$ cat config.mk
export PLATFORM = ihp-sg13g2
export DESIGN_NAME = ula_arbiter
export DESIGN_NICKNAME = d
export VERILOG_FILES = /design/src/rtl/ula_pkg.sv /design/src/rtl/ula_rr_pick.sv /design/src/rtl/ula_arbiter.sv
export SDC_FILE = /design/constraint.sdc
export NUM_CORES = 1
export LEC_CHECK = 0
export BUFFER_PORTS_ARGS = -buffer_cell sg13g2_buf_2
export CORE_ASPECT_RATIO = 0.75
export CORE_MARGIN = 20
export CORE_UTILIZATION = 48
export DETAILED_ROUTE_END_ITERATION = 7
export PLACE_DENSITY = 0.82
export SETUP_SLACK_MARGIN = 0.3
export SYNTH_ARGS = -nofsm -noshare
export SYNTH_HDL_FRONTEND = slang
export SYNTH_HIERARCHICAL = 1
export SYNTH_SLANG_ARGS = --single-unit
$ cat constraint.sdc
create_clock -name clk -period 1.2 [get_ports clk]
set_input_delay 0.12 -clock clk [delete_from_list [all_inputs] [get_ports clk]]
set_output_delay 0.12 -clock clk [all_outputs]
set_load 0.01 [all_outputs]
$ cat src/rtl/ula_pkg.sv
// Shared ULA definitions: opcode constants, arbiter state encoding and opcode legality.
package ula_pkg;

    localparam logic [2:0] ULA_AND = 3'b000;
    localparam logic [2:0] ULA_OR  = 3'b001;
    localparam logic [2:0] ULA_ADD = 3'b010;
    localparam logic [2:0] ULA_SUB = 3'b110;
    localparam logic [2:0] ULA_SLT = 3'b111;

    typedef enum logic [1:0] {
        IDLE = 2'b00,
        EXEC = 2'b01,
        RESP = 2'b10
    } state_t;

    function automatic logic ula_op_legal(input logic [2:0] op);
        logic legal_s;
        case (op)
            ULA_AND, ULA_OR, ULA_ADD, ULA_SUB, ULA_SLT: legal_s = 1'b1;
            default:                                    legal_s = 1'b0;
        endcase
        return legal_s;
    endfunction

endpackage

$ cat src/rtl/ula_rr_pick.sv
// Combinational two-way round-robin picker; on a tie the port that did not win last time wins.
module ula_rr_pick (
    input  logic [1:0] valid,
    input  logic       last,
    output logic       gnt_valid,
    output logic       gnt_idx
);

    // Grant selection
    always_comb begin
        gnt_valid = |valid;
        case (valid)
            2'b01:   gnt_idx = 1'b0;
            2'b10:   gnt_idx = 1'b1;
            2'b11:   gnt_idx = ~last;
            default: gnt_idx = 1'b0;
        endcase
    end

endmodule

$ cat src/rtl/ula_arbiter.sv
// Shares one combinational ULA between two requesters: accept, execute one cycle, respond.
module ula_arbiter
    import ula_pkg::*;
#(
    parameter int W = 8
) (
    input  logic         clk,
    input  logic         reset,
    input  logic         req0_valid,
    input  logic [W-1:0] req0_a,
    input  logic [W-1:0] req0_b,
    input  logic [2:0]   req0_op,
    output logic         req0_ready,
    input  logic         req1_valid,
    input  logic [W-1:0] req1_a,
    input  logic [W-1:0] req1_b,
    input  logic [2:0]   req1_op,
    output logic         req1_ready,
    output logic         rsp0_valid,
    input  logic         rsp0_ready,
    output logic         rsp1_valid,
    input  logic         rsp1_ready,
    output logic [W-1:0] rsp_result,
    output logic         rsp_zero,
    output logic         rsp_err,
    output logic [W-1:0] ula_srca,
    output logic [W-1:0] ula_srcb,
    output logic [2:0]   ula_control,
    input  logic [W-1:0] ula_result,
    input  logic         ula_flagz
);

    state_t       state_r;
    state_t       state_s;
    logic         last_grant_r;
    logic         gidx_r;
    logic [W-1:0] srca_r;
    logic [W-1:0] srcb_r;
    logic [2:0]   ctrl_r;
    logic         illegal_r;
    logic [W-1:0] result_r;
    logic         zero_r;
    logic         err_r;

    logic         gnt_valid_s;
    logic         gnt_idx_s;
    logic         accept_s;
    logic         rsp_hs_s;
    logic [W-1:0] sel_a_s;
    logic [W-1:0] sel_b_s;
    logic [2:0]   sel_op_s;

    ula_rr_pick u_pick (
        .valid     ({req1_valid, req0_valid}),
        .last      (last_grant_r),
        .gnt_valid (gnt_valid_s),
        .gnt_idx   (gnt_idx_s)
    );

    assign sel_a_s  = gnt_idx_s ? req1_a  : req0_a;
    assign sel_b_s  = gnt_idx_s ? req1_b  : req0_b;
    assign sel_op_s = gnt_idx_s ? req1_op : req0_op;
    assign rsp_hs_s = (state_r == RESP) && (gidx_r ? rsp1_ready : rsp0_ready);

    // Ready is only ever offered from IDLE, and is held off while reset is asserted
    assign req0_ready = accept_s && !gnt_idx_s && !reset;
    assign req1_ready = accept_s &&  gnt_idx_s && !reset;
    assign rsp0_valid = (state_r == RESP) && !gidx_r;
    assign rsp1_valid = (state_r == RESP) &&  gidx_r;

    assign ula_srca    = srca_r;
    assign ula_srcb    = srcb_r;
    assign ula_control = ctrl_r;
    assign rsp_result  = result_r;
    assign rsp_zero    = zero_r;
    assign rsp_err     = err_r;

    // Next-state and accept decode
    always_comb begin
        state_s  = state_r;
        accept_s = 1'b0;
        case (state_r)
            IDLE: begin
                if (gnt_valid_s) begin
                    accept_s = 1'b1;
                    state_s  = EXEC;
                end else begin
                    state_s  = IDLE;
                end
            end
            EXEC: state_s = RESP;
            RESP: begin
                if (rsp_hs_s) begin
                    state_s = IDLE;
                end else begin
                    state_s = RESP;
                end
            end
            default: state_s = IDLE;
        endcase
    end

    // State register and request latch; illegal ops present ADD to the ULA
    always_ff @(posedge clk or posedge reset) begin
        if (reset) begin
            state_r      <= IDLE;
            last_grant_r <= 1'b1;
            gidx_r       <= 1'b0;
            srca_r       <= {W{1'b0}};
            srcb_r       <= {W{1'b0}};
            ctrl_r       <= ULA_ADD;
            illegal_r    <= 1'b0;
        end else begin
            state_r <= state_s;
            if (accept_s) begin
                last_grant_r <= gnt_idx_s;
                gidx_r       <= gnt_idx_s;
                srca_r       <= sel_a_s;
                srcb_r       <= sel_b_s;
                ctrl_r       <= ula_op_legal(sel_op_s) ? sel_op_s : ULA_ADD;
                illegal_r    <= !ula_op_legal(sel_op_s);
            end
        end
    end

    // Response capture at the end of EXEC; fields then hold until the next EXEC
    always_ff @(posedge clk or posedge reset) begin
        if (reset) begin
            result_r <= {W{1'b0}};
            zero_r   <= 1'b0;
            err_r    <= 1'b0;
        end else if (state_r == EXEC) begin
            if (illegal_r) begin
                result_r <= {W{1'b0}};
                zero_r   <= 1'b1;
                err_r    <= 1'b1;
            end else begin
                result_r <= ula_result;
                zero_r   <= ula_flagz;
                err_r    <= 1'b0;
            end
        end
    end

endmodule
After elaboration in Yosys (flattened, before gate mapping)
Index checks and enable logic that the tools add are counted.
{"block": "word_totals", "reg_bits": 34}
{"block": "classes", "n_bitwise": 1, "muxes": 16, "eq_ne": 8, "n_reduce_logical": 15}
{"op": "$mux W8", "n": 3}
{"op": "$mux W1", "n": 8}
{"op": "$logic_and A1 B1 Y1", "n": 7}
{"op": "$eq A2 B2 Y1 const B", "n": 3}
{"op": "$eq A3 B3 Y1 const B", "n": 2}
{"op": "$mux W3", "n": 2}
{"op": "$pmux W2 S3", "n": 1}
{"op": "$reduce_or A5 Y1", "n": 1}
{"op": "$logic_not A1 Y1", "n": 4}
{"op": "$eq A3 B1 Y1 const B", "n": 1}
{"op": "$eq A3 B2 Y1 const B", "n": 1}
{"op": "$logic_not A3 Y1", "n": 1}
{"op": "$eq A2 B1 Y1 const B", "n": 1}
{"op": "$logic_not A2 Y1", "n": 1}
{"op": "$mux W2", "n": 1}
{"op": "$pmux W1 S2", "n": 1}
{"op": "$reduce_or A2 Y1", "n": 1}
{"op": "$not A1 Y1", "n": 1}

Depth between registers and ports, before layout
Gate-level depths: netlist of the first run.
{"block": "depth", "word_depth": 8, "ltp_mapped": 7, "ltp_nobuf": 6}

Cells and area by module
Netlist of the first run, hierarchy kept.
{"mod": "ula_arbiter", "seq_area_each_um2": 1665.6, "cells_per_inst": 171, "n_inst": 1, "area_per_inst_um2": 3008.3}
{"mod": "ula_rr_pick", "seq_area_each_um2": 0.0, "cells_per_inst": 3, "n_inst": 1, "area_per_inst_um2": 23.6}

Least setup slack after synthesis of the first run
No wires, ideal clock.
{"block": "synth_timing", "kind": "reg-to-reg", "start": "register last_grant_r", "end": "register ctrl_r[0] (netlist: ula_control[0])", "synth_period_minus_slack_ns": 0.967, "setup_slack_ns": 0.233, "arrival_ns": 0.845, "path_stages_with_launch": 7, "path_buffers": 0, "setup_time_ns": 0.122, "cell_sequence": "dfrbpq_1 inv_1 a21oi_1 mux2_2 and2_1 o21ai_1 o21ai_1"}
{"block": "synth_between", "elab_chain_cells": 8}
{"item": "from (decl)", "line_no": "ula_arbiter.sv:35", "source": "logic last_grant_r;"}
{"item": "from (signal assigned)", "line_no": "ula_arbiter.sv:116", "source": "last_grant_r <= gnt_idx_s;"}
{"item": "$not A1 Y1 (*)", "line_no": "ula_rr_pick.sv:15", "source": "2'b11: gnt_idx = ~last;"}
{"item": "$pmux W1 S2 (*)", "line_no": "ula_rr_pick.sv:12", "source": "case (valid)"}
{"item": "net gnt_idx_s", "line_no": "ula_arbiter.sv:46", "source": "logic gnt_idx_s;"}
{"item": "$mux W3 (*)", "line_no": "ula_arbiter.sv:62", "source": "assign sel_op_s = gnt_idx_s ? req1_op : req0_op;"}
{"item": "$eq A3 B1 Y1 (tied with other cells)", "line_no": "ula_pkg.sv:18", "source": "case (op)"}
{"item": "$reduce_or A5 Y1", "line_no": "ula_pkg.sv:18"}
{"item": "$mux W1", "line_no": "ula_pkg.sv:18"}
{"item": "$mux W1", "line_no": "ula_arbiter.sv:115", "source": "if (accept_s) begin"}
{"item": "$mux W3 (*)", "line_no": "ula_arbiter.sv:120", "source": "ctrl_r <= ula_op_legal(sel_op_s) ? sel_op_s : ULA_ADD;"}
{"item": "to (signal assigned)", "line_no": "ula_arbiter.sv:120"}
{"item": "to (decl)", "line_no": "ula_arbiter.sv:39", "source": "logic [2:0] ctrl_r;"}
Mark *: on every way through the listed nets, which the timed path passes. The rest lies on a longest branch. The select of a mux whose other input is x is not followed.
A chain may end at the register's enable or synchronous reset.

Final worst setup path of the first run
{"block": "layout_timing", "start": "register last_grant_r", "end": "output port req0_ready"}
{"block": "layout_between", "elab_chain_cells": 5}
{"item": "$not A1 Y1", "line_no": "ula_rr_pick.sv:15"}
{"item": "$pmux W1 S2", "line_no": "ula_rr_pick.sv:12"}
{"item": "net gnt_idx_s", "line_no": "ula_arbiter.sv:46"}
{"item": "$logic_not A1 Y1", "line_no": "ula_arbiter.sv:66", "source": "assign req0_ready = accept_s && !gnt_idx_s && !reset;"}
{"item": "$logic_and A1 B1 Y1 (2 in series)", "line_no": "ula_arbiter.sv:66"}
{"item": "to (decl)", "line_no": "ula_arbiter.sv:13", "source": "output logic req0_ready,"}
The timed path passes the listed nets, and every way through them passes these cells.

==> results.toml, run 1 <==
[synthesis]
synthCells = 174
yosysSeqAreaShare = 0.549
synth_area_leaders = "dfrbpq_1 55%, a21oi_1 10%, and2_1 5.1%, nor2_1 4.8%, buf_8 4.7%"
synth_top_area_frac = 0.549
avgSynthCellArea_sq_um = 17.4
yosysWarningCount = 4
synth_area_sq_mm = 0.00303
ys_seq_elements = 34
syn_nets = 227
synth.distinct_cells = 21
yosysTopAreaCell = "dfrbpq_1"

[sta]
clock.fmax_mhz = 968
worst_slew_pin_slew_ns = 0.235
hold_violations = 0
setup_viol = 0
slew_headroom = 0.906
fin_crit_sh = 0.861
skew_ns = 0.00351
rsz0062_at_grt = "true"
period_needed_ns = 1.03
tns_ns = 0
drv_fanout = 0
final_max_slew_viol_count = 0
hold_ws_ns = 0.0745

[routing]
wl_metal2_mm = 4.22
post_drt_wl_per_cell_microns = 25.4
dr_wl_metal3_mm = 3.25
wl_metal4_microns = 121
drtAntennaViolNets = 0
drc = 0
first_pass_iters = 4
vias = 1571
via_per_inst = 5.25
drtIter0Drc = 57
wirelength_mm = 7.59

[cells_and_area]
mostFrequentLayoutCells = "92 x buf_2, 32 x a21oi_1, 32 x dfrbpq_1, 20 x nor2_1, 19 x buf_1"
layout_commonest_cell = "buf_2"
drive_gt1_frac = 0.431
n_antenna_cell = 0
fin_nets = 348
areaGrowthSynthToFinish_pct = 39.4
postLayoutCoreUtil = 0.721

[die]
well_tap_count = 0
chipHeight_microns = 109
core_area_sq_mm = 0.00586
dieWidth_microns = 132
start_util = 0.517
io_pins = 86
rows = 17
dieArea_sq_mm = 0.0143

[grt]
grt_remaining_overflow = 0
grt_max_degree = 9
grt_pass1_wl_mm = 11.2
antenna_found_initial = 0
grtUsageTotal = 0.0711
grt_pass1_vias = 1606

[critical_path]
arrival_ns = 0.91
path_class = "flop to output pin"
critPathCaptureType = "output pin"
cp.required_ns = 1.08
ff2ff_path_depth = 8
critPathLaunchType = "flop"
cp_max_fo = 3

[clock_tree]
htreeDepth = 3
clk_latency_ns = 0.22
cts.sinks = 34
clk_transition_reported_paths_ns = 0.04
cts_tree = "done"
hold_buffers = 0
cts_root_buffer = "buf_4"
cts_buffer_depth = 2
cts_buffers = 9

[worst_hold_path]
holdPathStages = 3
hold_path_class = "input port to flop"

[run]
maxCapViolations = 0

[power_and_ir_drop]
powerDensity_mw_per_mm2 = 1080
p_leak_nw = 138
irDropWorstVdd_v = 0.00987

[status]
outcome = "finished, final reports clean"

[placed_design]
hpwl_mm = 5.79
port-buffer-count = 85
gp_congestion = 0.566
[synth_stat cells]
cell / count
a21oi_1: 34
a21oi_2: 1
and2_1: 17
and3_1: 1
buf_1: 2
buf_2: 2
buf_8: 6
dfrbpq_1: 34
inv_1: 7
inv_2: 1
inv_4: 1
mux2_1: 3
mux2_2: 5
nand2_1: 11
nand2_2: 1
nand2b_1: 10
nor2_1: 20
nor2_2: 1
nor3_1: 3
o21ai_1: 13
or2_1: 1
[critical path: stages, from the launching register on]
cell and delay [ns]:
dfrbpq_1 0.19, inv_2 0.03, a21oi_2 0.07, buf_2 0.10, buf_8 0.08, nor3_2 0.11
buf_2 0.12
[final timing paths]
| kind | startpoint | to | slack [ns] |
|---|---|---|---|
| setup / recovery | last_grant_r | req0_ready | 0.17 |
| hold / removal | ula_result[4] | rsp_result[4] | 0.07 |
| setup reg to reg | last_grant_r | ula_control[0] | 0.17 |
| hold reg to reg | rsp_result[4] | rsp_result[4] | 0.28 |
| max in group asynchronous | reset | ula_srcb[0] | 0.63 |
| min in group asynchronous | reset | state_r[0] | 0.21 |
[layout make-up]
class | instances | area, sq um
Timing Repair Buffer | 120 | 1170
Multi-Input combinational cell | 121 | 1170
Sequential cell | 34 | 1670
Clock buffer | 9 | 131
Clock inverter | 6 | 32.7
Fill cell | 270 | 1630
Inverter | 9 | 59.9
[layer usage]
metal / track usage / up-vias / part of all wire
Metal1: - / 847 / -
Metal2: 0.184 / 701 / 0.56
Metal3: 0.109 / 23 / 0.43
Metal4: 0 / 0 / 0.016
Metal5: 0 / - / 0
[what timing repair did]
item / 4_1_cts / 5_1_grt
setup buffers: 8 / 6
pin swaps: 12 / 8
resized for setup: 14 / 14
setup endpoints to repair: 22 / 22
endpoints found under the hold margin: 0 / 0
[per-stage QoR]
| step | setup slack (ns) | std cells | total power [mW] | instance area [sq um] |
|---|---|---|---|---|
| 2_1_floorplan | 0.317 | 174 | 3.29 | 3040 |
| 3_3_place_gp | 0.211 | 270 | 3.75 | 3800 |
| 3_5_place_dp | 0.132 | 270 | 3.80 | 3800 |
| 4_1_cts | 0.214 | 293 | 4.46 | 4090 |
| 5_1_grt | 0.119 | 299 | 4.85 | 4230 |
| 6_report | 0.167 | 299 | 4.58 | 4230 |
[kinds of logic (layout without fill, tap and decap cells)]
logic type             count (synthesis)  in the layout  share of synthesized area
buffers and inverters                 19            144                     0.0760
AOI/OAI and AO/OA                     48             48                      0.145
DFF                                   34             34                      0.549
muxes                                  8              8                     0.0509
and+or+nand+nor                       65             65                      0.178
[registers in the layout, indices dropped and copies added (netlist names)]
| signal | flops |
|---|---|
| rsp_result | 8 |
| ula_srca | 8 |
| ula_srcb | 8 |
| ula_control | 3 |
| state_r | 2 |
| gidx_r | 1 |
| illegal_r | 1 |
| last_grant_r | 1 |
| rsp_err | 1 |
| rsp_zero | 1 |
[where the power goes]
part / switching [mW] / internal [mW]
combinational: 0.800 / 0.810
clock: 0.271 / 0.289
sequential: 0.181 / 2.23
total: 1.25 / 3.33
Note: power is estimated with default switching activity, not from simulation.
==> run 2: changes to the inputs <==
- CORE_ASPECT_RATIO: 0.75 -> unset
- SYNTH_HIERARCHICAL: 1 -> unset
==> run 2 against run 1 <==
Wire length fell by 12%; fmax barely moved; core utilization fell by 3.5 points; highest routed layer unchanged.
==> results.toml, run 2 <==
[status]
outcome = "finished, final reports clean"

[critical_path]
critPathLaunchType = "flop"
slowest_delay_ns = 0.19
path_class = "flop to flop"
cpMostUsedCell = "mux2_1"
critPathCaptureType = "flop"
arrival_ns = 1.13
crit_path_start = "last_grant_r"
reg2reg_from = "last_grant_r"
cp.required_ns = 1.30
slowest_stage = "dfrbpq_2"
crit_chain = "o21ai_1, buf_2, buf_4, buf_8, mux2_1, mux2_1"
cp_max_fo = 8

[synthesis]
synth.distinct_cells = 21
synth_area_sq_mm = 0.00304
synth_xor_area_frac = 0
yosys-top-cells-count = "38 x mux2_1, 34 x dfrbpq_1, 13 x o21ai_1"
synth_compound_area_frac = 0.0598
synth_area_leaders = "dfrbpq_1 55%, mux2_1 23%, o21ai_1 3.9%, buf_8 3.1%, nand2b_1 2.7%"
yosys.area_share.simple = 0.108
synth_comb_area_leader = "multiplexers"
synthMuxAreaShare = 0.227
synth.most_common_cell = "mux2_1"
ys_seq_elements = 34
synthCells = 144
yosysSeqAreaShare = 0.549
yosysWarningCount = 1
syn_nets = 197
synthFlopType = "dfrbpq_1"
synth_top_area_frac = 0.549
avgSynthCellArea_sq_um = 21.1
yosysTopAreaCell = "dfrbpq_1"

[sta]
skew_ns = 0.00402
worst_slew_pin_slew_ns = 0.212
rsz0062_at_grt = "true"
period_needed_ns = 1.03
slew_headroom = 0.915
fin_crit_sh = 0.860
setup_viol = 0
final_max_slew_viol_count = 0
drv_fanout = 0
tns_ns = 0
clock.fmax_mhz = 969
fin_ws_ns = 0.168
hold_ws_ns = 0.0781
hold_violations = 0

[grt]
grtUsageTotal = 0.0661
grt_remaining_overflow = 0
grt_max_degree = 9
antenna_found_initial = 0
grt_pass1_wl_mm = 9.84
grt_pass1_vias = 1449

[clock_tree]
cts_buffers = 9
htreeDepth = 3
cts_root_buffer = "buf_4"
cts_buffer_depth = 2
hold_buffers = 0
cts.sinks = 34
clk_latency_ns = 0.22
clk_transition_reported_paths_ns = 0.04
cts_tree = "done"

[routing]
drtAntennaViolNets = 0
wirelength_mm = 6.70
drtIter0Drc = 33
first_pass_iters = 5
vias = 1371
via_per_inst = 5.33
drc = 0
wl_metal2_mm = 3.74
post_drt_wl_per_cell_microns = 26.1
dr_wl_metal3_mm = 2.81
wl_metal4_microns = 147

[die]
well_tap_count = 0
core_area_sq_mm = 0.00599
rows = 20
dieArea_sq_mm = 0.0143
start_util = 0.507
io_pins = 86
chipHeight_microns = 120
dieWidth_microns = 120

[power_and_ir_drop]
p_leak_nw = 149
irDropWorstVdd_v = 0.0157
powerDensity_mw_per_mm2 = 1120

[cells_and_area]
n_antenna_cell = 0
drive_gt1_frac = 0.432
mostFrequentLayoutCells = "88 x buf_2, 38 x mux2_1, 32 x dfrbpq_1, 13 x o21ai_1"
postLayoutCoreUtil = 0.686
fin_nets = 306
areaGrowthSynthToFinish_pct = 35.3
layout_commonest_cell = "buf_2"
final_area_sq_mm = 0.00411

[placed_design]
pre_cts_slack_ns = 0.152
gp_congestion = 0.569
port-buffer-count = 85
hpwl_mm = 5.58
place_area_sq_mm = 0.00382

[run]
maxCapViolations = 0

[worst_hold_path]
hold_path_class = "input port to flop"
min_from = "ula_result[6]"
run 2: changes by cell type in the layout (fill, tap and decap cells not counted), moves of 3 or more:
cell / delta
a21oi_2: -3
mux2_2: -5
and2_1: -15
buf_1: -9
nor2_1: -13
mux2_1: +35
a21oi_1: -28
buf_2: -4
run 2: metrics by stage:
step / power (mW) / cells
floorplan: 3.38 / 144
global placement: 3.91 / 238
detailed placement: 3.94 / 238
CTS: 4.62 / 257
global route: 4.81 / 257
finish: 4.59 / 257
run 2: path summary, 6_finish.rpt:
path	cells past startpoint	to	slack, ns
worst max-delay path	6	ula_srcb[6]	0.17
worst min-delay path	3	rsp_result[6]	0.08
worst max register to register	6	ula_srcb[6]	0.17
worst min register to register	2	rsp_result[3]	0.28
max in group asynchronous	3	state_r[1]	0.75
min in group asynchronous	2	last_grant_r	0.17
run 2: where the power goes:
group / internal, mW / switching [mW]
Sequential: 2.30 / 0.191
Combinational: 0.890 / 0.657
Clock: 0.289 / 0.263
run 2: logic make-up after synthesis:
logic type             Yosys count
AOI/OAI and AO/OA               19
DFF                             34
and+or+nand+nor                 38
buffers and inverters           15
muxes                           38
run 2: cell type report:
type                            count  area (sq um)
Fill cell                         290          1880
Clock inverter                      6          32.7
Clock buffer                        9           131
Inverter                            8          52.6
Sequential cell                    34          1670
Multi-Input combinational cell     95          1200
Timing Repair Buffer              105          1020
run 2: what timing repair did:
action	4_1_cts	5_1_grt
pin swaps	1	0
gates resized for setup	14	2
endpoints found under the setup margin	23	22
setup buffers	4	0
run 2: critical path, delay by kind of cell, from the launching register on:
family	cells	cell delay [ns]
buffers and inverters	3	0.34
muxes	2	0.29
DFF	1	0.19
AOI/OAI and AO/OA	1	0.10
run 2: metal layers:
layer   share of wire  up-vias  GRT usage
Metal1              -      741          -
Metal2           0.56      608      0.177
Metal3           0.42       22     0.0979
Metal4          0.022        0          0
Metal5              0        -          0
